`config.mk`:
```
export PLATFORM = ihp-sg13g2
export DESIGN_NAME = up_down_count_monitor
export DESIGN_NICKNAME = d
export VERILOG_FILES = /design/src/rtl/up_down_count_monitor_pkg.sv /design/src/rtl/up_down_count_monitor_sat_counter.sv /design/src/rtl/up_down_count_monitor.sv
export SDC_FILE = /design/constraint.sdc
export NUM_CORES = 1
export LEC_CHECK = 0
export BUFFER_PORTS_ARGS = -buffer_cell sg13g2_buf_2
export CAP_MARGIN = 40
export CORE_AREA = 17 17 83 86
export CTS_CLUSTER_DIAMETER = 120
export DETAILED_ROUTE_END_ITERATION = 8
export DIE_AREA = 0 0 100 103
export PLACE_DENSITY = 0.84
export SLEW_MARGIN = 10
export SYNTH_ARGS = -nofsm -noshare
export SYNTH_HDL_FRONTEND = slang
export SYNTH_SLANG_ARGS = --single-unit
```
`constraint.sdc`:
```
create_clock -name clk -period 2.4 [get_ports clk]
set_input_delay 0.48 -clock clk [delete_from_list [all_inputs] [get_ports clk]]
set_output_delay 0.48 -clock clk [all_outputs]
set_load 0.02 [all_outputs]
```
`src/rtl/up_down_count_monitor_pkg.sv`:
```
// Shared types and helpers for the up/down counter monitor.
//   mon_state_e : hysteresis alarm state (IDLE, ARMING, ALARM)
//   exp_next    : expected count after one step of a w-bit up/down counter
package up_down_mon_pkg;

  typedef enum logic [1:0] {
    IDLE,
    ARMING,
    ALARM
  } mon_state_e;

  // One step in direction dir (1 = up), wrapping modulo 2^w.
  function automatic logic [31:0] exp_next(input logic [31:0] cnt,
                                           input logic        dir,
                                           input int unsigned w);
    logic [31:0] mask;
    logic [31:0] nxt;
    mask = (w >= 32) ? '1 : ((32'd1 << w) - 32'd1);
    nxt  = dir ? (cnt + 32'd1) : (cnt - 32'd1);
    return nxt & mask;
  endfunction

endpackage

```
`src/rtl/up_down_count_monitor_sat_counter.sv`:
```
// Saturating event counter.
//   clk, rst  : clock, synchronous active-high reset
//   inc       : count one event this cycle
//   clr_load  : restart the count; an event in the same cycle is kept (loads 1)
//   value     : current count, sticks at all-ones
module sat_counter #(
  parameter int unsigned W = 8
) (
  input  logic         clk,
  input  logic         rst,
  input  logic         inc,
  input  logic         clr_load,
  output logic [W-1:0] value
);

  always_ff @(posedge clk) begin
    if (rst) begin
      value <= '0;
    end else if (clr_load) begin
      value <= inc ? W'(1) : '0;
    end else if (inc && (value != '1)) begin
      value <= value + W'(1);
    end
  end

endmodule

```
`src/rtl/up_down_count_monitor.sv`:
```
// Passive observer of an up/down counter. Samples direction d and count
// every clock and reports registered status (1-cycle latency):
//   clk, rst        : clock, synchronous active-high reset
//   d, count        : counter direction (1 = up) and counter value
//   clr             : clears peak, wrap_cnt and step_err_sticky
//   wrap_up/wrap_dn : one-cycle pulses on an up / down wrap
//   wrap_cnt        : saturating number of wraps
//   step_err        : pulse when count did not move by exactly one step
//   step_err_sticky : latched step_err
//   peak            : maximum count since rst/clr
//   alarm           : hysteresis alarm (arm >= HI_TH for HOLD samples, release <= LO_TH)
module up_down_count_monitor
  import up_down_mon_pkg::*;
#(
  parameter int unsigned CNT_W  = 4,
  parameter int unsigned HI_TH  = 12,
  parameter int unsigned LO_TH  = 3,
  parameter int unsigned HOLD   = 2,
  parameter int unsigned WRAP_W = 8
) (
  input  logic              clk,
  input  logic              rst,
  input  logic              d,
  input  logic [CNT_W-1:0]  count,
  input  logic              clr,
  output logic              wrap_up,
  output logic              wrap_dn,
  output logic [WRAP_W-1:0] wrap_cnt,
  output logic              step_err,
  output logic              step_err_sticky,
  output logic [CNT_W-1:0]  peak,
  output logic              alarm
);

  localparam int unsigned HW = $clog2(HOLD + 1);
  localparam logic [CNT_W-1:0] HI_C   = CNT_W'(HI_TH);
  localparam logic [CNT_W-1:0] LO_C   = CNT_W'(LO_TH);
  localparam logic [HW-1:0]    HOLD_C = HW'(HOLD);

  logic             prev_valid;
  logic [CNT_W-1:0] prev_cnt;
  logic             prev_d;

  mon_state_e       state, state_next;
  logic [HW-1:0]    hold_cnt, hold_next;

  logic [CNT_W-1:0] expected;
  logic             wrap_up_nxt, wrap_dn_nxt, step_err_nxt;
  logic [CNT_W-1:0] peak_nxt;

  // Event detection on the current sample against the previous one.
  always_comb begin
    expected     = CNT_W'(exp_next(32'(prev_cnt), prev_d, CNT_W));
    wrap_up_nxt  = prev_valid && prev_d && (prev_cnt == '1) && (count == '0);
    wrap_dn_nxt  = prev_valid && !prev_d && (prev_cnt == '0) && (count == '1);
    step_err_nxt = prev_valid && (count != expected);
    if (clr) begin
      peak_nxt = count;
    end else begin
      peak_nxt = (count > peak) ? count : peak;
    end
  end

  // Alarm FSM next state. hold_cnt counts consecutive samples >= HI_TH and
  // the transition to ALARM happens on the sample that makes it reach HOLD.
  always_comb begin
    state_next = state;
    hold_next  = hold_cnt;
    case (state)
      IDLE: begin
        if (count >= HI_C) begin
          if (HOLD == 1) begin
            state_next = ALARM;
            hold_next  = '0;
          end else begin
            state_next = ARMING;
            hold_next  = HW'(1);
          end
        end
      end
      ARMING: begin
        if (count >= HI_C) begin
          hold_next = hold_cnt + HW'(1);
          if (hold_next == HOLD_C) begin
            state_next = ALARM;
            hold_next  = '0;
          end
        end else begin
          state_next = IDLE;
          hold_next  = '0;
        end
      end
      ALARM: begin
        if (count <= LO_C) begin
          state_next = IDLE;
        end
      end
      default: begin
        state_next = IDLE;
        hold_next  = '0;
      end
    endcase
  end

  always_ff @(posedge clk) begin
    if (rst) begin
      prev_valid      <= 1'b0;
      prev_cnt        <= '0;
      prev_d          <= 1'b0;
      wrap_up         <= 1'b0;
      wrap_dn         <= 1'b0;
      step_err        <= 1'b0;
      step_err_sticky <= 1'b0;
      peak            <= '0;
      state           <= IDLE;
      hold_cnt        <= '0;
      alarm           <= 1'b0;
    end else begin
      prev_valid      <= 1'b1;
      prev_cnt        <= count;
      prev_d          <= d;
      wrap_up         <= wrap_up_nxt;
      wrap_dn         <= wrap_dn_nxt;
      step_err        <= step_err_nxt;
      // A new error wins over a simultaneous clear.
      step_err_sticky <= step_err_nxt | (step_err_sticky & ~clr);
      peak            <= peak_nxt;
      state           <= state_next;
      hold_cnt        <= hold_next;
      // Decoded from the next state so alarm lines up with the state register.
      alarm           <= (state_next == ALARM);
    end
  end

  sat_counter #(
    .W(WRAP_W)
  ) u_wrap_cnt (
    .clk      (clk),
    .rst      (rst),
    .inc      (wrap_up_nxt | wrap_dn_nxt),
    .clr_load (clr),
    .value    (wrap_cnt)
  );

endmodule

```
==> metrics.yaml, run 1 <==
run_status:
  status: "complete, no violations"
clock_network:
  post_cts_resized: 0
  postCtsSetupRepairBufs: 0
  cts_tree: "done"
  cts_hold_buffers: 0
  cts_buffers: 5
  clk_pin_slew_worst_paths_ns: 0.07
  clock_latency_ns: 0.21
  cts.htree.levels: 2
  cts_sinks: 26
  cts-root-buf: "buf_2"
  clk_path_buf_depth: 2
sta:
  fin_skew_ns: 0.00529
  fin_crit_ns: 1.69
  setup_viol: 0
  hold_viol: 0
  tightest_slew_ns: 0.457
  drv_slew: 0
  drv_fanout: 0
  max-slew-margin-rel_pct: 81.8
  timing.fmax_mhz: 592
  fin_setup_tns_ns: 0
  rsz0062_at_grt: "no"
  finalCritPeriodShare_pct: 70.4
synth:
  syn-cell-area_um2: 2480
  yosysUniqueCellTypes: 32
  seq_area_frac_synth_pct: 51.3
  synth_cells: 143
  synth_seq_cells: 26
  ys_warn_count: 1
  avgSynthCellArea_um2: 17.4
worst_setup_path:
  cpPeakStageDelay_ns: 0.41
  start_kind: "input pin"
  cp_cell_sequence: "buf_2, buf_1, nand2b_2, or4_1, a221oi_1, nand3_1, mux2_1"
  required_ns: 2.50
  reg2reg_depth: 5
  end_kind: "register"
  arrival_ns: 1.78
  crit_slowest_cell: "a221oi_1"
  path_class: "input pin to register"
  path_max_fanout: 7
finish:
  post-route-cell-area_um2: 2910
  seq_area_um2: 1270
  utilization_pct: 69.3
  mostFrequentLayoutCell: "buf_2"
  areaGrowthSynthToFinish_pct: 17.0
  nFillCells: 195
  multi_input_area_um2: 1090
  mostFrequentLayoutCells: "29 x buf_2, 26 x dfrbpq_1, 26 x tiehi, 13 x nor2_1"
  antenna_cells: 0
  drive_above_1_share_pct: 16.6
  final_nets: 207
pwr:
  leakage_nw: 95.6
  power_density_nw_per_um2: 278
  peakVddDrop_uv: 2450
floorplanning:
  die_x_um: 100
  initial_core_util_pct: 59.2
  rows: 17
  ios: 25
  core_um2: 4190
  die_h_um: 103
  num_tap_cells: 0
  die-area_um2: 10300
drt:
  routed_via_density: 5.59
  wirelength_um: 4130
  wl_per_cell_um: 20.7
  num_vias: 1113
  ant_nets: 0
  drcViolationCount: 0
  dr.pass1.iters: 4
  drtIter0Drc: 97
hold_path:
  min_path_cells: 2
  hold_class: "register to register"
global_routing:
  overflow: 0
  grt_max_degree: 9
  metal3_usage_pct: 9.14
  top_usage_layer: "Metal2"
  grt_util_metal2_pct: 16.2
  antenna_found_initial: 0
  grt_pass1_wl_um: 6930
  grt_pass1_vias: 1128
  metal4_usage_pct: 0.137
  track_usage_pct: 6.19
place:
  placedInstanceArea_um2: 2850
  hpwl_um: 3330
  place_congestion: 0.487
  numPortBuffers: 24
run:
  max_cap_viol_count: 0
-- power breakdown --
| group | total (mW) | switching (mW) | internal [mW] |
|---|---|---|---|
| clock | 0.133 | 0.0881 | 0.0444 |
| sequential | 0.605 | 0.00843 | 0.597 |
| combinational | 0.0713 | 0.0385 | 0.0328 |
-- registers in the layout, summed over array words and instances (netlist names) --
signal and count:
u_wrap_cnt.value 8, peak 4, prev_cnt 4, hold_cnt 2, alarm 1, prev_d 1, prev_valid 1, state 1
step_err 1, step_err_sticky 1, wrap_dn 1, wrap_up 1
-- path summary, 6_finish.rpt --
| kind | end | from | slack, ns |
|---|---|---|---|
| hold reg to reg | hold_cnt[1] | hold_cnt[1] | 0.30 |
| setup / recovery | u_wrap_cnt.value[2] | count[3] | 0.71 |
| hold / removal | hold_cnt[1] | hold_cnt[1] | 0.30 |
| setup reg to reg | u_wrap_cnt.value[2] | prev_cnt[0] | 0.85 |
-- per-layer routing --
| layer | vias up | routed length, um |
|---|---|---|
| Metal1 | 599 | - |
| Metal2 | 483 | 2280 |
| Metal3 | 31 | 1700 |
| Metal4 | 0 | 144 |
| Metal5 | - | 0 |
-- worst max-delay path: cells and delay by family --
kind                   cells  cell delay [ns]
buffers and inverters      2             0.21
muxes                      1             0.17
and+or+nand+nor            3             0.52
AOI/OAI and AO/OA          1             0.41
-- final cells by class --
class | count | area share, %
clock inverters | 2 | 0.375
multi-input cells | 103 | 37.5
clock buffers | 5 | 1.56
repair buffers | 28 | 8.49
flip-flops and latches | 26 | 43.8
tie cells | 26 | 6.49
inverters | 9 | 1.75
-- per-stage QoR --
step | worst slack [ns] | hold WS [ns] | std cells | power [mW]
finish | 0.712 | 0.296 | 199 | 0.809
global route | 0.655 | 0.311 | 199 | 0.839
CTS | 0.737 | 0.294 | 199 | 0.812
detailed placement | 0.555 | 0.273 | 192 | 0.688
global placement | 0.631 | 0.267 | 192 | 0.685
floorplan | 0.891 | 0.255 | 168 | 0.667
-- synthesized netlist by cell type (all sizes together) --
master	count	area, um^2
a221oi	5	72.6
or3	2	25.4
or4	1	14.5
a22oi	1	10.8
dfrbpq	26	1270
and4	3	43.5
a21oi	6	54.4
xnor2	3	43.5
o21ai	5	45.4
tiehi	1	7.26
nor4	2	21.8
nand3b	2	25.4
nor2b	10	90.7
nand2	7	50.8
and3	3	38.1
buf	4	61.7
nor2	13	94.3
mux2	7	129
xor2	2	29.0
nand4	3	32.7
inv	9	50.8
nand3	5	45.4
nor3	3	27.2
a21o	2	25.4
or2	4	38.1
nand2b	11	105
and2	3	27.2
-- kinds of logic after synthesis --
logic type,count (synthesis),share of synthesized area (%)
AOI/OAI and AO/OA,19,8.40
xor gates and xnor gates,5,2.92
buffers and inverters,13,4.53
DFF,26,51.3
muxes,7,5.19
other,1,0.292
and+or+nand+nor,72,27.4
Power figures use the tool's default switching activity.
==> run 2: changes to the inputs <==
--- a/config.mk
+++ b/config.mk
@@ -5,13 +5,14 @@
 export SDC_FILE = /design/constraint.sdc
 export NUM_CORES = 1
 export LEC_CHECK = 0
+export ABC_AREA = 1
 export BUFFER_PORTS_ARGS = -buffer_cell sg13g2_buf_2
 export CAP_MARGIN = 40
-export CORE_AREA = 17 17 83 86
+export CORE_AREA = 17 17 84 87
 export CTS_CLUSTER_DIAMETER = 120
 export DETAILED_ROUTE_END_ITERATION = 8
-export DIE_AREA = 0 0 100 103
-export PLACE_DENSITY = 0.84
+export DIE_AREA = 0 0 101 104
+export PLACE_DENSITY = 0.79
 export SLEW_MARGIN = 10
 export SYNTH_ARGS = -nofsm -noshare
 export SYNTH_HDL_FRONTEND = slang
==> constraint.sdc (replaced) <==
create_clock -name clk -period 1.7 [get_ports clk]
set_input_delay 0.34 -clock clk [delete_from_list [all_inputs] [get_ports clk]]
set_output_delay 0.34 -clock clk [all_outputs]
set_load 0.02 [all_outputs]
==> run 2 against run 1 <==
  * Non-clock buffer count is 3 lower
  * Core utilization is 6.9 points lower
  * Register-to-register slack got worse by 0.49 ns
  * Largest power group unchanged
==> metrics.yaml, run 2 <==
run_status:
  status: "complete, no violations"
pwr:
  peakVddDrop_uv: 2940  # +20%
  leakage_nw: 116  # +21%
  power_density_nw_per_um2: 399  # +43%
sta:
  max-slew-margin-rel_pct: 87.4  # +5.6 points
  rsz0062_at_grt: "no"
  hold_viol: 0  # unchanged
  fin_skew_ns: 0.00918  # +0.00390 ns
  fin_crit_ns: 1.34
  drv_slew: 0  # unchanged
  finalCritPeriodShare_pct: 78.7
  tightest_slew_ns: 0.317  # -0.140 ns
  timing.fmax_mhz: 747
  setup_viol: 0  # unchanged
  drv_fanout: 0  # unchanged
  fin_setup_tns_ns: 0  # unchanged
worst_setup_path:
  cpPeakStageDelay_ns: 0.25  # -0.16 ns
  path_class: "register to register"
  cp_cell_sequence: "nand3_1, nor3_2, nand4_1, nand2_2, nand2_1, nand2_1, a21oi_1"
  required_ns: 1.80  # -0.70 ns
  start_kind: "register"
  arrival_ns: 1.43  # -0.35 ns
  worst-path-buf-inv: 0  # -2
  critPathTopFamily: "simple AND/OR/NAND/NOR gates"
  path_max_fanout: 7  # unchanged
  crit_slowest_cell: "dfrbpq_1"
  crit_top_cell: "nand2_1"
  end_kind: "register"
place:
  numPortBuffers: 24  # unchanged
  dp.cells: 211  # +9.9%
  place_congestion: 0.491  # +0.99%
  hpwl_um: 3370  # +1.3%
global_routing:
  track_usage_pct: 6.10  # -0.093 points
  grt_util_metal2_pct: 17.9  # +1.8 points
  metal4_usage_pct: 0.0478  # -0.089 points
  grt_pass1_vias: 1149  # +1.9%
  metal3_usage_pct: 8.02  # -1.1 points
  antenna_found_initial: 0  # unchanged
  overflow: 0  # unchanged
  top_usage_layer: "Metal2"
  grt_max_degree: 9  # unchanged
  grt_pass1_wl_um: 6840  # -1.2%
synth:
  yosysUniqueCellTypes: 22  # -31%
  synth-xor-area-share_pct: 3.66  # +0.74 points
  synth_cells: 162  # +13%
  ys_top_cells_by_count: "31 x nand2_1, 28 x inv_1, 26 x dfrbpq_1, 18 x nor2_1, 16 x a21oi_1"
  synthFlopType: "dfrbpq_1"
  synth_seq_cells: 26  # unchanged
  synthMuxAreaShare_pct: 0  # -5.2 points
  synth_comb_area_leader: "simple AND/OR/NAND/NOR gates"
  synth.most_common_cell: "nand2_1"
  synth.top_cell.area_share_pct: 53.6  # +2.3 points
  seq_area_frac_synth_pct: 53.6  # +2.3 points
  synth_compound_area_share_pct: 12.3  # +3.9 points
  synthTopCellsByArea: "dfrbpq_1 54%, nand2_1 9.5%, inv_1 6.4%"
  ys_warn_count: 1  # unchanged
  synth-simple-area-share_pct: 23.4  # -4.0 points
  avgSynthCellArea_um2: 14.7  # -16%
  syn-cell-area_um2: 2380  # -4.3%
  synth_top_cell_by_area: "dfrbpq_1"
drt:
  drtIter0Drc: 60  # -38%
  dr.pass1.iters: 4  # unchanged
  drcViolationCount: 0  # unchanged
  num_vias: 1133  # +1.8%
  wirelength_um: 4120  # -0.22%
  wl_per_cell_um: 18.9  # -8.9%
  routed_via_density: 5.20  # -7.1%
  ant_nets: 0  # unchanged
clock_network:
  cts.htree.levels: 2  # unchanged
  postCtsSetupRepairBufs: 0  # unchanged
  cts-root-buf: "buf_2"
  clock_latency_ns: 0.21  # about the same
  clk_path_buf_depth: 2  # unchanged
  cts_buffers: 5  # unchanged
  post_cts_resized: 0  # unchanged
  cts_hold_buffers: 0  # unchanged
  clk_pin_slew_worst_paths_ns: 0.08  # about the same
  cts_sinks: 26  # unchanged
  cts_tree: "done"
floorplanning:
  die_x_um: 101  # +1.0%
  rows: 18  # +1
  num_tap_cells: 0  # unchanged
  die-area_um2: 10500  # +2.0%
  core_um2: 4540  # +8.2%
  ios: 25  # unchanged
  initial_core_util_pct: 52.4  # -6.9 points
  die_h_um: 104  # +0.97%
finish:
  areaGrowthSynthToFinish_pct: 19.2
  nFillCells: 248  # +27%
  mostFrequentLayoutCell: "nand2_1"
  mostFrequentLayoutCells: "31 x nand2_1, 30 x inv_1, 29 x buf_2, 26 x dfrbpq_1, 26 x tiehi"
  antenna_cells: 0  # unchanged
  fin_cells: 218  # +9.5%
  largest_reg_flops: 8  # unchanged
  drive_above_1_share_pct: 14.7  # -1.9 points
  largest_registers: "u_wrap_cnt.value (8), peak (4), prev_cnt (4)"
  top_register: "u_wrap_cnt.value"
  final_nets: 226  # +9.2%
hold_path:
  hold_class: "input pin to register"
run:
  max_cap_viol_count: 0  # unchanged
run 2: logic make-up (layout without fill, tap and decap cells):
group	after synthesis	count (layout)
AOI/OAI and AO/OA	31	31
xor gates and xnor gates	6	6
buffers and inverters	29	60
DFF	26	26
other	1	26
and+or+nand+nor	69	69
run 2: report_power, final:
group / switching (mW) / internal [mW]
combinational: 0.0569 / 0.0328
clock: 0.128 / 0.0628
sequential: 0.0104 / 0.840
run 2: layout make-up:
class | count | area [um^2] | share of cell area, %
inverters | 28 | 152 | 5.38
clock inverters | 2 | 10.9 | 0.384
clock buffers | 5 | 45.4 | 1.60
multi-input cells | 106 | 936 | 33.1
tie cells | 26 | 189 | 6.66
repair buffers | 25 | 225 | 7.94
flip-flops and latches | 26 | 1270 | 45.0
run 2: per-stage QoR:
| stage | util, % | power [mW] | worst slack [ns] | area, um^2 | hold WS (ns) |
|---|---|---|---|---|---|
| 6_report | 62.4 | 1.13 | 0.362 | 2830 | 0.277 |
| 5_1_grt | 62.4 | 1.17 | 0.196 | 2830 | 0.231 |
| 4_1_cts | 62.4 | 1.14 | 0.345 | 2830 | 0.263 |
| 3_5_place_dp | 61.2 | 0.956 | 0.343 | 2780 | 0.288 |
| 3_3_place_gp | 61.2 | 0.952 | 0.441 | 2780 | 0.271 |
| 2_1_floorplan | - | 0.924 | 0.594 | 2560 | 0.259 |
run 2: worst paths after layout:
check                      start                  end  slack, ns  depth (start not counted)
max          u_wrap_cnt.value[0]  u_wrap_cnt.value[0]       0.36                          7
min                          rst                alarm       0.28                          2
max reg2reg  u_wrap_cnt.value[0]  u_wrap_cnt.value[0]       0.36                          7
min reg2reg          hold_cnt[1]          hold_cnt[1]       0.31                          2
run 2: per-layer routing:
| metal | wire [um] | share of wire, % |
|---|---|---|
| Metal4 | 114 | 2.8 |
| Metal2 | 2430 | 59 |
| Metal3 | 1570 | 38 |
| Metal5 | 0 | 0 |
==> run 3: changes to the inputs <==
--- a/config.mk
+++ b/config.mk
@@ -5,14 +5,14 @@
 export SDC_FILE = /design/constraint.sdc
 export NUM_CORES = 1
 export LEC_CHECK = 0
-export ABC_AREA = 1
+export ABC_AREA = 0
 export BUFFER_PORTS_ARGS = -buffer_cell sg13g2_buf_2
 export CAP_MARGIN = 40
-export CORE_AREA = 17 17 84 87
+export CORE_AREA = 17 17 86 89
 export CTS_CLUSTER_DIAMETER = 120
 export DETAILED_ROUTE_END_ITERATION = 8
-export DIE_AREA = 0 0 101 104
-export PLACE_DENSITY = 0.79
+export DIE_AREA = 0 0 103 106
+export PLACE_DENSITY = 0.77
 export SLEW_MARGIN = 10
 export SYNTH_ARGS = -nofsm -noshare
 export SYNTH_HDL_FRONTEND = slang
==> constraint.sdc (replaced) <==
create_clock -name clk -period 1.25 [get_ports clk]
set_input_delay 0.25 -clock clk [delete_from_list [all_inputs] [get_ports clk]]
set_output_delay 0.25 -clock clk [all_outputs]
set_load 0.02 [all_outputs]
==> run 3 against run 2 <==
  * Critical path type unchanged
  * Sequential share of layout area decreased by 3.9 points
  * First-iteration DRC count rose by 18%
  * Register-to-register slack got worse by 0.31 ns
  * Final cell count increased by 3.7%
  * Wire length up 5.3%
  * Maximum frequency rose by 11%
==> metrics.yaml, run 3 (synthesis gave the netlist of run 1 again) <==
pwr:
  clkPwrFrac_pct: 16.5  # -0.4 points
  p_int_mw: 1.31  # +40%
  swShare_pct: 17.0  # -0.30 points
  leakage_nw: 111  # -4.3%
  p_comb_share_pct: 9.6  # +1.7 points
  p_sw_uw: 268  # +37%
  pwr-share-seq_pct: 73.9  # -1.2 points
  peakVddDrop_uv: 4520  # +54%
  power_density_nw_per_um2: 504  # +26%
finish:
  utilization_pct: 66.9  # +4.5 points
  top_register: "u_wrap_cnt.value"
  antenna_cells: 0  # unchanged
  largest_registers: "u_wrap_cnt.value (8), peak (4), prev_cnt (4)"
  areaGrowthSynthToFinish_pct: 25.7
  final_nets: 234  # +3.5%
  nFillCells: 232  # -6.5%
  drive_above_1_share_pct: 18.1  # +3.5 points
  fin_cells: 226  # +3.7%
  largest_reg_flops: 8  # unchanged
  mostFrequentLayoutCells: "30 x buf_2, 30 x buf_1, 26 x tiehi, 21 x dfrbpq_1, 13 x nor2_1"
worst_setup_path:
  path_max_fanout: 5  # -2
  required_ns: 1.35  # -0.45 ns
  critPathTopFamily: "simple AND/OR/NAND/NOR gates"
  arrival_ns: 1.30  # -0.13 ns
  cp_cell_sequence: "or3_1, or4_1, a221oi_1, buf_2, nand3_1, mux2_1"
  reg2reg_depth: 6  # -1
  worst-path-buf-inv: 1  # +1
  rrSetupSlack_ns: 0.05  # -0.31 ns
  crit_slowest_cell: "dfrbpq_2"
  end_kind: "register"
  start_kind: "register"
  cpPeakStageDelay_ns: 0.21  # -0.04 ns
  path_class: "register to register"
  reg2reg_to: "u_wrap_cnt.value[2]"
  regToRegStartpoint: "prev_cnt[2]"
sta:
  finalCritPeriodShare_pct: 96.2  # +18 points
  drv_fanout: 0  # unchanged
  drv_slew: 0  # unchanged
  fin_skew_ns: 0.00553  # -0.00365 ns
  setup_viol: 0  # unchanged
  max-slew-margin-rel_pct: 91.1  # +3.7 points
  hold_viol: 0  # unchanged
  fin_crit_ns: 1.20  # -0.135 ns
  timing.fmax_mhz: 832  # +11%
  tightest_slew_ns: 0.224  # -0.0932 ns
  rsz0062_at_grt: "yes"
clock_network:
  cts-root-buf: "buf_2"
  clock_latency_ns: 0.21  # about the same
  cts_sinks: 26  # unchanged
  cts_tree: "done"
  cts.htree.levels: 2  # unchanged
  clk_path_buf_depth: 2  # unchanged
  cts_buffers: 5  # unchanged
  cts_hold_buffers: 0  # unchanged
  clk_pin_slew_worst_paths_ns: 0.08  # about the same
drt:
  ant_nets: 0  # unchanged
  wl_metal3_um: 1760  # +12%
  drt-metal2-wl_um: 2440  # +0.25%
  drtIter0Drc: 71  # +18%
  wirelength_um: 4340  # +5.3%
  routed_via_density: 5.35  # +2.9%
  metal4_length_um: 141  # +24%
  wl_per_cell_um: 19.2  # +1.6%
  num_vias: 1209  # +6.7%
  dr.pass1.iters: 4  # unchanged
  drcViolationCount: 0  # unchanged
global_routing:
  grt_pass1_wl_um: 6730  # -1.6%
  overflow: 0  # unchanged
  grt_max_degree: 9  # unchanged
  track_usage_pct: 5.76  # -0.34 points
  grt_pass1_vias: 1159  # +0.87%
  antenna_found_initial: 0  # unchanged
run:
  max_cap_viol_count: 0  # unchanged
hold_path:
  hold_path_end: "u_wrap_cnt.value[0]"
  hold_class: "input pin to register"
  min_path_cells: 2  # unchanged
  min-delay-start: "rst"
floorplanning:
  initial_core_util_pct: 53.2  # +0.83 points
  die_x_um: 103  # +2.0%
  rows: 18  # unchanged
  die-area_um2: 10900  # +3.9%
  die_h_um: 106  # +1.9%
  ios: 25  # unchanged
  core_um2: 4670  # +2.9%
  num_tap_cells: 0  # unchanged
place:
  dp.cells: 210  # -0.47%
  place_congestion: 0.470  # -4.3%
  hpwl_um: 3430  # +1.6%
  numPortBuffers: 24  # unchanged
run_status:
  status: "complete, no violations"
## run 3: worst max path at each step
| stage | to | startpoint | cells after the start |
|---|---|---|---|
| after floorplan | u_wrap_cnt.value[2] | count[2] | 6 |
| after global placement | u_wrap_cnt.value[3] | count[1] | 7 |
| after detailed placement | u_wrap_cnt.value[3] | count[1] | 7 |
| after CTS | u_wrap_cnt.value[2] | prev_cnt[1] | 6 |
| after global routing | u_wrap_cnt.value[2] | prev_d | 6 |
| final | u_wrap_cnt.value[2] | prev_cnt[2] | 6 |
## run 3: what timing repair did
| item | CTS | global route |
|---|---|---|
| setup buffers | 0 | 9 |
| resized for setup | 2 | 5 |
| setup endpoints to repair | 4 | 7 |
| endpoints found under the hold margin | 0 | 0 |
| pin swaps | 1 | 2 |
## run 3: layout make-up
class                           instances  area, um^2  share of cell area (%)
Clock inverter                          2        10.9                   0.349
Multi-Input combinational cell        103        1100                    35.2
Timing Repair Buffer                   55         445                    14.2
Sequential cell                        26        1280                    41.1
Clock buffer                            5        45.4                    1.45
Inverter                                9        50.8                    1.63
Tie cell                               26         189                    6.04
## run 3: power groups by stage
stage / clock (mW) / combinational [mW] / sequential (mW)
final: 0.260 / 0.151 / 1.16
after detailed placement: 0 / 0.143 / 1.18
after global placement: 0 / 0.139 / 1.18
after CTS: 0.267 / 0.144 / 1.16
after floorplan: 0 / 0.0900 / 1.19
after global routing: 0.306 / 0.167 / 1.16
## run 3: routing by layer
layer | track usage, % | vias up | share of wire, %
Metal5 | 0 | - | 0
Metal2 | 15.7 | 532 | 56
Metal4 | 0 | 0 | 3.3
Metal1 | - | 650 | -
Metal3 | 8.44 | 27 | 40
## run 3: metrics by stage
| stage | worst slack, ns | total power [mW] | instance area (um^2) | TNS, ns | hold WS, ns |
|---|---|---|---|---|---|
| finish | 0.0474 | 1.57 | 3120 | 0 | 0.183 |
| global route | -0.0715 | 1.63 | 3120 | -0.157 | 0.154 |
| CTS | -0.0194 | 1.57 | 3050 | -0.0194 | 0.177 |
| detailed placement | -0.0839 | 1.33 | 2980 | -0.340 | 0.278 |
| global placement | -0.0248 | 1.32 | 2980 | -0.0658 | 0.271 |
| floorplan | -0.0292 | 1.28 | 2670 | -0.0292 | 0.255 |
